==> src/rtl/rpc2_ctrl_rd_stream_pkg.sv <==
// rpc2_ctrl_rd_stream_pkg: shared types and constants for the FIFO read-stream engine
package rpc2_ctrl_rd_stream_pkg;

    typedef enum logic {
        IDLE  = 1'b0,
        BURST = 1'b1
    } state_t;

    localparam int SKID_DEPTH = 3;
    localparam int STAT_W     = 16;

    // Occupancy value meaning "buffer full", sized to the occupancy counter.
    localparam logic [1:0] SKID_FULL = 2'(SKID_DEPTH);

    // Circular pointer advance over the SKID_DEPTH entries.
    function automatic logic [1:0] skid_ptr_next(input logic [1:0] p);
        return (p == SKID_FULL - 2'd1) ? 2'd0 : p + 2'd1;
    endfunction

endpackage

==> src/rtl/rpc2_ctrl_skid_buf.sv <==
// rpc2_ctrl_skid_buf: 3-entry in-order buffer absorbing FIFO read latency; burst-agnostic
module rpc2_ctrl_skid_buf
    import rpc2_ctrl_rd_stream_pkg::*;
#(
    parameter int W = 16
) (
    input  logic         clk,
    input  logic         rst,
    input  logic         push,
    input  logic [W-1:0] push_data,
    input  logic         pop,
    output logic [W-1:0] head_data,
    output logic [1:0]   occ
);

    logic [W-1:0] mem [SKID_DEPTH];
    logic [1:0]   rd_ptr;
    logic [1:0]   wr_ptr;
    logic         wr_en;
    logic         rd_en;

    // A push into a full buffer or a pop from an empty one is dropped.
    assign wr_en     = push && (occ != SKID_FULL);
    assign rd_en     = pop && (occ != 2'd0);
    assign head_data = mem[rd_ptr];

    // Pointer and occupancy tracking; simultaneous push/pop keeps occ unchanged.
    always_ff @(posedge clk) begin
        if (rst) begin
            rd_ptr <= 2'd0;
            wr_ptr <= 2'd0;
            occ    <= 2'd0;
        end else begin
            rd_ptr <= rd_en ? skid_ptr_next(rd_ptr) : rd_ptr;
            wr_ptr <= wr_en ? skid_ptr_next(wr_ptr) : wr_ptr;
            occ    <= occ + {1'b0, wr_en} - {1'b0, rd_en};
        end
    end

    // Storage needs no reset: contents are only observed while occ is non-zero.
    always_ff @(posedge clk) begin
        if (wr_en) mem[wr_ptr] <= push_data;
    end

endmodule

==> src/rtl/rpc2_ctrl_fifo_rd_stream.sv <==
// rpc2_ctrl_fifo_rd_stream: drains a FIFO into length-programmed valid/ready bursts.
// Optional starvation counter stat_stall_cnt enabled by RPC2_CTRL_RD_STREAM_STAT_EN.
module rpc2_ctrl_fifo_rd_stream
    import rpc2_ctrl_rd_stream_pkg::*;
#(
    parameter int FIFO_DATA_WIDTH = 16,
    parameter int LEN_BITS        = 8
) (
    input  logic                       clk,
    input  logic                       rst,
    input  logic                       fifo_empty,
    output logic                       fifo_rd_en,
    input  logic [FIFO_DATA_WIDTH-1:0] fifo_rd_data,
    input  logic                       len_valid,
    output logic                       len_ready,
    input  logic [LEN_BITS-1:0]        len,
    output logic                       o_valid,
    input  logic                       o_ready,
    output logic [FIFO_DATA_WIDTH-1:0] o_data,
    output logic                       o_last,
    output logic                       busy
`ifdef RPC2_CTRL_RD_STREAM_STAT_EN
    ,
    output logic [STAT_W-1:0]          stat_stall_cnt
`endif
);

    state_t                     state;
    logic [LEN_BITS:0]          rd_left;
    logic [LEN_BITS:0]          beat_left;
    logic                       inflight;
    logic [1:0]                 occ;
    logic [FIFO_DATA_WIDTH-1:0] head_data;
    logic                       accept;

    assign len_ready = (state == IDLE);
    assign busy      = (state == BURST);
    assign o_valid   = (occ != 2'd0);
    assign o_data    = o_valid ? head_data : '0;
    assign o_last    = o_valid && (beat_left == (LEN_BITS+1)'(1));
    assign accept    = o_valid && o_ready;

    // Fetch only while the buffer plus the word in flight leaves room; o_ready is
    // deliberately not used so there is no combinational ready-to-pop path.
    assign fifo_rd_en = busy && !fifo_empty && (rd_left != '0) &&
                        (({1'b0, occ} + {2'b0, inflight}) < 3'(SKID_DEPTH));

    // Burst control: load counters at the command handshake, count fetches and beats.
    always_ff @(posedge clk) begin
        if (rst) begin
            state     <= IDLE;
            rd_left   <= '0;
            beat_left <= '0;
            inflight  <= 1'b0;
        end else begin
            inflight <= fifo_rd_en;
            if (state == IDLE) begin
                if (len_valid) begin
                    state     <= BURST;
                    rd_left   <= {1'b0, len} + 1'b1;
                    beat_left <= {1'b0, len} + 1'b1;
                end
            end else begin
                rd_left   <= fifo_rd_en ? rd_left - 1'b1 : rd_left;
                beat_left <= accept ? beat_left - 1'b1 : beat_left;
                state     <= (accept && o_last) ? IDLE : BURST;
            end
        end
    end

    rpc2_ctrl_skid_buf #(
        .W(FIFO_DATA_WIDTH)
    ) u_skid (
        .clk       (clk),
        .rst       (rst),
        .push      (inflight),
        .push_data (fifo_rd_data),
        .pop       (accept),
        .head_data (head_data),
        .occ       (occ)
    );

`ifdef RPC2_CTRL_RD_STREAM_STAT_EN
    // Count burst cycles with nothing to present, saturating; restart per command.
    always_ff @(posedge clk) begin
        if (rst || (len_valid && len_ready)) begin
            stat_stall_cnt <= '0;
        end else if (busy && !o_valid && (stat_stall_cnt != '1)) begin
            stat_stall_cnt <= stat_stall_cnt + 1'b1;
        end
    end
`endif

endmodule

==> config.mk <==
export PLATFORM = ihp-sg13g2
export DESIGN_NAME = rpc2_ctrl_fifo_rd_stream
export DESIGN_NICKNAME = d
export VERILOG_FILES = /design/src/rtl/rpc2_ctrl_rd_stream_pkg.sv /design/src/rtl/rpc2_ctrl_skid_buf.sv /design/src/rtl/rpc2_ctrl_fifo_rd_stream.sv
export SDC_FILE = /design/constraint.sdc
export NUM_CORES = 1
export LEC_CHECK = 0
export BUFFER_PORTS_ARGS = -buffer_cell sg13g2_buf_1
export CELL_PAD_IN_SITES_DETAIL_PLACEMENT = 1
export CELL_PAD_IN_SITES_GLOBAL_PLACEMENT = 1
export CORE_UTILIZATION = 47
export CTS_BUF_LIST = sg13g2_buf_4 sg13g2_buf_8 sg13g2_buf_16
export DETAILED_ROUTE_END_ITERATION = 8
export PLACE_DENSITY_LB_ADDON = 0.05
export REMOVE_ABC_BUFFERS = 1
export SLEW_MARGIN = 20
export SYNTH_ARGS = -nofsm -noshare
export SYNTH_HDL_FRONTEND = slang
export SYNTH_SLANG_ARGS = --single-unit
==> constraint.sdc <==
create_clock -name clk -period 1.2 [get_ports clk]
set_input_delay 0.12 -clock clk [delete_from_list [all_inputs] [get_ports clk]]
set_output_delay 0.12 -clock clk [all_outputs]
set_load 0.05 [all_outputs]
==> results of run 1 <==
## critical path, delay by kind of cell, from the launching register on
kind	cells	cell delay, ps
buffers and inverters	3	290
AOI/OAI and AO/OA	2	160
and+or+nand+nor	2	220
DFF	1	210
## flip-flops by register name, summed over array words and instances (netlist names), named ones only
name	flops
beat_left	9
busy	1
inflight	1
rd_left	9
u_skid.mem	48
u_skid.occ	2
u_skid.rd_ptr	2
u_skid.wr_ptr	2
## placed cells by master, fill, tap and decap left out, types with 2 or more instances in the layout
| cell type | instances |
|---|---|
| sg13g2_buf_8 | 28 |
| sg13g2_a21o_1 | 5 |
| sg13g2_a22oi_1 | 3 |
| sg13g2_nor4_2 | 3 |
| sg13g2_nand2_2 | 10 |
| sg13g2_buf_1 | 81 |
| sg13g2_nand4_1 | 6 |
| sg13g2_or2_1 | 2 |
| sg13g2_nor3_1 | 9 |
| sg13g2_tiehi | 76 |
| sg13g2_mux2_1 | 48 |
| sg13g2_inv_1 | 15 |
| sg13g2_dfrbpq_1 | 59 |
| sg13g2_or3_1 | 2 |
| sg13g2_nor2_2 | 19 |
| sg13g2_dfrbpq_2 | 17 |
| sg13g2_nor2b_1 | 3 |
| sg13g2_and2_1 | 6 |
| sg13g2_nand2_1 | 25 |
| sg13g2_nor2_1 | 19 |
| sg13g2_o21ai_1 | 30 |
| sg13g2_buf_16 | 19 |
| sg13g2_buf_2 | 18 |
| sg13g2_nor3_2 | 2 |
| sg13g2_nand2b_1 | 20 |
| sg13g2_a21oi_1 | 33 |
| sg13g2_nor2b_2 | 2 |
| sg13g2_nand3_1 | 9 |
| sg13g2_xor2_1 | 2 |
| sg13g2_a21oi_2 | 28 |
| sg13g2_dlygate4sd3_1 | 20 |
| sg13g2_buf_4 | 9 |
| sg13g2_a221oi_1 | 3 |
## logic make-up (layout without fill, tap and decap cells)
kind of cell    after synthesis  after routing  synth area share
compound gates              102            102             0.135
xor+xnor                      3              3           0.00598
buf+inv                      43            191            0.0513
flops                        76             76             0.511
mux                          49             49             0.122
other cells                   1             76          0.000997
simple gates                145            145             0.174
## per-layer routing
metal,track usage,part of all wire,vias to the layer above
Metal1,-,-,1883
Metal2,0.267,0.59,1900
Metal3,0.123,0.35,132
Metal4,0.000708,0.053,0
Metal5,0,0,-
## cell type report
class	instances	area (sq um)	area share
Clock buffer	17	740	0.0699
Clock inverter	4	21.8	0.00206
Inverter	12	70.8	0.00669
Multi-Input combinational cell	299	3450	0.326
Sequential cell	76	3750	0.355
Tie cell	76	552	0.0521
Timing Repair Buffer	158	1990	0.188
## cell usage after synthesis, drive strengths merged, types with 3 or more instances
library cell  count
nor3             11
and2              6
nor2             38
mux2             49
a21o              5
a22oi             3
nand4             6
a221oi            3
dfrbpq           76
nor4              4
nand2            35
nand2b           21
a21oi            61
inv              12
buf              31
o21ai            30
nand3             9
nor2b             5
## power by group through the flow
stage	combinational [mW]	clock, mW	sequential [mW]
3_5_place_dp	0.864	0	4.06
3_3_place_gp	0.839	0	4.05
4_1_cts	1.06	2.93	4.04
2_1_floorplan	0.619	0	4.03
5_1_grt	1.37	3.11	4.11
6_report	1.26	2.96	4.09
## worst max path at each step
stage	cells after the start	endpoint	startpoint	slack, ps
6_report	7	o_data[4]	flip-flop	-250
5_1_grt	7	o_data[4]	flip-flop	-300
4_1_cts	7	o_data[1]	flip-flop	-160
3_5_place_dp	6	rd_left[2]	rd_left[1]	50
3_3_place_gp	5	rd_left[6]	rd_left[0]	80
2_1_floorplan	4	beat_left[3]	busy	-570
## per-stage QoR
step / setup TNS, ps / total power [mW] / cell area, sq um
2_1_floorplan: -8940 / 4.65 / 7520
3_3_place_gp: 0 / 4.88 / 8410
3_5_place_dp: 0 / 4.93 / 8410
4_1_cts: -2310 / 8.03 / 10200
5_1_grt: -4940 / 8.58 / 10600
6_report: -2990 / 8.30 / 10600
## what timing repair did
item,in CTS,in global routing
endpoints found under the setup margin,21,67
pin swaps,24,34
hold buffers,20,0
resized for setup,99,58
cloned,0,0
setup buffers,26,20
hold endpoints to repair,52,0
==> run metrics, run 1 <==
post-detailed-route DRC marker count 0; area inside the core boundary 15000 sq um; data arrival at the endpoint of the critical path ~1300 ps; Inserted Clock Buffers 17; sequential cell area fraction in the yosys report 0.511; clock network fraction of total power 0.356; result of the run finished with violations; Row Count 32; clock latency reported for the late side of the worst-skew pair 470 ps; instance count after placement with tap cells included 561; post-route ant nets 0; highest attainable clock frequency a little under 700 MHz; maximum number of buffers from clock root to sink 2; Final Max Tran Viols 0; leak pwr approximately 300 nW; final standard cell utilization of the core 0.707; final weighted congestion of routability-driven global placement a little over 0.5; element type at the critical path start flip-flop; maximum number of pins on one net before global-route repair 17; number of max-fanout violations in the final report 1; count of input and output buffers a little under 50; total overflow reported by the global router 0; proportion of total power due to net switching 0.211; most used flip-flop cell after synthesis sg13g2_dfrbpq_1; TritonCTS clock tree built; startpoint of the most critical register-to-register path rd_left[7]; tap cells 0; Netlist cell types 35; synthesis-stage register bit count 76; Worst VDD drop 8.78 mV; NetSw around 1.8 mW; start point of the worst min-delay path len[0]; proportion of layout cells with a drive suffix above 1 0.249; post-layout min period approximately 1400 ps; destination of the worst hold path rd_left[8]; total via count in the routed design ~3900; overall global routing resource usage 0.0931; slack of the worst reg-to-reg path 0 ps; Initial Util 0.486; Routed Metal2 length approximately 12 mm; cell breakdown of the critical path buf_8 -> buf_1 -> nand2b_1 -> a21oi_2 -> a21oi_2 -> nor2_2 -> buf_8; Detailed Route Iter0 Violations 287; Antenna Diode Count 0; maximum level of the CTS H-tree 4; Place WS 47.8 ps; count of synthesis-stage warnings from yosys 1; sort of element at the end of the critical path output port; detailed-placement wirelength estimate ~11 mm; number of detailed-route iterations in the first pass 4; delay of the slowest critical-path stage 210 ps; setup-violating endpoint count in the final report 19; internal power 6.55 mW; Worst EP required 1080 ps; boundary pin count 50; combinational share of power 0.152; cell types with the largest area share after synthesis sg13g2_dfrbpq_1 (51%), sg13g2_mux2_1 (12%), sg13g2_a21oi_1 (7.2%); unrepaired setup endpoints after global routing true; Die Y-Extent 159 microns; portion of total power attributed to sequential cells 0.492; Critical R2R Capture rd_left[5]; WL final 20.6 mm; Metal4 wire len approximately 1.1 mm; worst hold-check slack between 15 and 20 ps; number of global-route vias before repair 3881; number of standard cells in the final layout excluding fillers approximately 640; final routed wire length divided by cell count about 32 microns; Clock Sink Count 76; clock transition at the registers of the reported paths roughly 40 ps; count of maximum capacitance violations 0; number of fill cells 892; Synth area leader sg13g2_dfrbpq_1; syn avg cell area 17.4 sq um; clock skew 14.4 ps; highest fanout seen on the critical path 7; post-route fraction of the period consumed by the critical path 1.21; Area Overhead vs Synth 45.3%; final number of hold-violating endpoints 0; Die Area around 25000 sq um; Routed Metal3 length about 7.3 mm; combined area of all synthesized cells ~7300 sq um; violations in the final reports fanout limit, setup timing; post-synthesis cell count around 420; Cells on Worst Hold Path 5; root cell of the clock tree sg13g2_buf_4; power density cells about 780 nW/um^2; wire length of the first global-routing pass about 27 mm; fraction of synthesized cell area taken by the top area cell type 0.511; antenna violations before repair 0; type of the most critical hold path in2reg; worst-case setup margin in the final layout -248 ps; number of nets in the finished design 669; chip width 159 microns; length in cells of the worst reg-to-reg path 8; type of the worst setup path reg2out; via density per instance about 6.1; standard cell with the maximum stage delay on the critical path sg13g2_dfrbpq_2; worst-margin pin slew ~340 ps; Rel. slew slack 0.864
No activity file was read; power rests on OpenSTA's default activity.
==> run 2, diff against run 1 <==
--- a/config.mk
+++ b/config.mk
@@ -13,6 +13,7 @@
 export DETAILED_ROUTE_END_ITERATION = 8
 export PLACE_DENSITY_LB_ADDON = 0.05
 export REMOVE_ABC_BUFFERS = 1
+export SETUP_SLACK_MARGIN = 0.4
 export SLEW_MARGIN = 20
 export SYNTH_ARGS = -nofsm -noshare
 export SYNTH_HDL_FRONTEND = slang
==> run metrics, run 2 (same netlist as run 1, synthesis figures left out) <==
instance count after placement with tap cells included 561 (unchanged); number of nets in the finished design 711 (was 669); maximum number of buffers from clock root to sink 2 (unchanged); register name with the most flops u_skid.mem (unchanged); setup-violating endpoint count in the final report 82 (was 19); Inserted Clock Buffers 17 (unchanged); Detailed Route Iter0 Violations 484 (was 287); chip width 159 microns (unchanged); final number of hold-violating endpoints 0 (unchanged); type of the worst setup path reg2reg (was reg2out); WL final 25.6 mm (was 20.6 mm); Final Max Tran Viols 0 (unchanged); proportion of layout cells with a drive suffix above 1 0.332 (was 0.249); worst-case setup margin in the final layout -251 ps (was -248 ps); number of max-fanout violations in the final report 1 (unchanged); number of global-route vias before repair 4251 (was 3881); worst hold-check slack 25.2 ps (was 17.6 ps); Post-CTS Hold Buffers 20 (unchanged); antenna violations before repair 0 (unchanged); data arrival at the endpoint of the critical path 1780 ps (was 1330 ps); TritonCTS clock tree built (unchanged); tap cells 0 (unchanged); maximum number of pins on one net before global-route repair 17 (unchanged); sort of element at the end of the critical path flip-flop (was output port); final weighted congestion of routability-driven global placement 0.505 (unchanged); number of standard cells in the final layout excluding fillers 684 (was 642); Rel. slew slack 0.866 (was 0.864); leading registers by flop count u_skid.mem x48, beat_left x9, rd_left x9 (unchanged); Die Area 25400 sq um (unchanged); post-detailed-route DRC marker count 0 (unchanged); root cell of the clock tree sg13g2_buf_4 (unchanged); post-route fraction of the period consumed by the critical path 1.21 (about the same); number of detailed-route iterations in the first pass 5 (was 4); violations in the final reports fanout limit, setup timing (unchanged); clock transition at the registers of the reported paths 40 ps (about the same); leak pwr 246 nW (was 303 nW); power density cells 739 nW/um^2 (was 784 nW/um^2); detailed-placement wirelength estimate 11.1 mm (unchanged); Initial Util 0.486 (unchanged); total overflow reported by the global router 0 (unchanged); Row Count 32 (unchanged); unrepaired setup endpoints after global routing true (unchanged); most frequent standard cell in the layout excluding fill and tap cells sg13g2_buf_1 (unchanged); number of fill cells 847 (was 892); commonest cells after routing, fill and taps aside sg13g2_buf_1 (87), sg13g2_tiehi (76), sg13g2_dfrbpq_1 (59) (was sg13g2_buf_1 (81), sg13g2_tiehi (76), sg13g2_dfrbpq_1 (59)); clock latency reported for the late side of the worst-skew pair 470 ps (about the same); boundary pin count 50 (unchanged); highest attainable clock frequency 689 MHz (was 691 MHz); count of input and output buffers 49 (unchanged); highest fanout seen on the critical path 4 (was 7); Worst VDD drop 14.5 mV (was 8.78 mV); result of the run finished with violations (unchanged); Overall Power 8.58 mW (was 8.30 mW); post-layout min period 1450 ps (about the same); max FFs per register 48 (unchanged); type of the most critical hold path in2reg (unchanged); Final TNS setup -7550 ps (was -2990 ps); count of maximum capacitance violations 0 (unchanged); clock skew 7.99 ps (was 14.4 ps); Die Y-Extent 159 microns (unchanged); maximum level of the CTS H-tree 4 (unchanged); overall global routing resource usage 0.114 (was 0.0931); element type at the critical path start flip-flop (unchanged); total via count in the routed design 4586 (was 3915); Worst EP required 1530 ps (was 1080 ps); Clock Sink Count 76 (unchanged); Area Overhead vs Synth 59.5% (was 45.3%); via density per instance 6.70 (was 6.10); wire length of the first global-routing pass 32.4 mm (was 27.0 mm); final routed wire length divided by cell count 37.4 microns (was 32.0 microns); post-route ant nets 0 (unchanged); worst-margin pin slew 335 ps (was 340 ps); area inside the core boundary 15000 sq um (unchanged); Antenna Diode Count 0 (unchanged)
-- run 2: cell types whose count changed in the layout (fill, tap and decap cells not counted), moves of 6 or more --
cell	before	now
sg13g2_a21oi_2	28	41
sg13g2_a21oi_1	33	20
sg13g2_buf_16	19	25
sg13g2_buf_2	18	29
sg13g2_buf_8	28	48
sg13g2_buf_1	81	87
-- run 2: path summary, 6_finish.rpt --
kind	start	end	slack, ps	depth (start not counted)
worst max-delay path	u_skid.occ[0]	rd_left[7]	-250	9
worst min-delay path	fifo_empty	inflight	30	6
worst max register to register	u_skid.occ[0]	rd_left[7]	-250	9
worst min register to register	u_skid.mem[0][6]	u_skid.mem[0][6]	320	1
-- run 2: final cells by class --
type | count | area, sq um | area share
clock buffer | 17 | 740 | 0.0637
clock inverter | 4 | 21.8 | 0.00187
inverter | 12 | 83.5 | 0.00718
multi-input combinational | 299 | 3600 | 0.310
sequential | 76 | 3750 | 0.323
tie | 76 | 552 | 0.0475
timing repair buffer | 200 | 2860 | 0.246
-- run 2: routing by layer --
metal   global-route usage  wire [microns]  up-vias
Metal1                   -               -     1977
Metal4             0.00319            2170        6
Metal2               0.332           14400     2311
Metal5                   0              49        -
Metal3               0.143            8940      292
-- run 2: stage by stage --
step           instance area [sq um]  worst slack, ps  utilization
6_report                       11600             -251        0.776
5_1_grt                        11600             -329        0.776
4_1_cts                        11000             -158        0.732
3_5_place_dp                    8410             47.8        0.561
3_3_place_gp                    8410             76.9        0.561
2_1_floorplan                   7520             -570            -
-- run 2: timing repair --
item	in CTS	in global routing
setup endpoints to repair	96	97
pin swaps	53	50
setup buffers	48	34
hold endpoints to repair	52	1
resized for setup	199	68
-- run 2: where the power goes --
group          switching [mW]  internal, mW  total, mW
Clock                   0.950          2.05       3.00
Combinational           0.784         0.706       1.49
Sequential              0.201          3.89       4.10
-- run 2: worst max-delay path, cell delays in order (launching register included) --
cell	delay, ps
sg13g2_dfrbpq_2	200
sg13g2_o21ai_1	190
sg13g2_buf_1	120
sg13g2_buf_2	90
sg13g2_buf_2	90
sg13g2_nand4_1	170
sg13g2_buf_4	140
sg13g2_o21ai_1	110
sg13g2_o21ai_1	100
sg13g2_a21oi_2	100
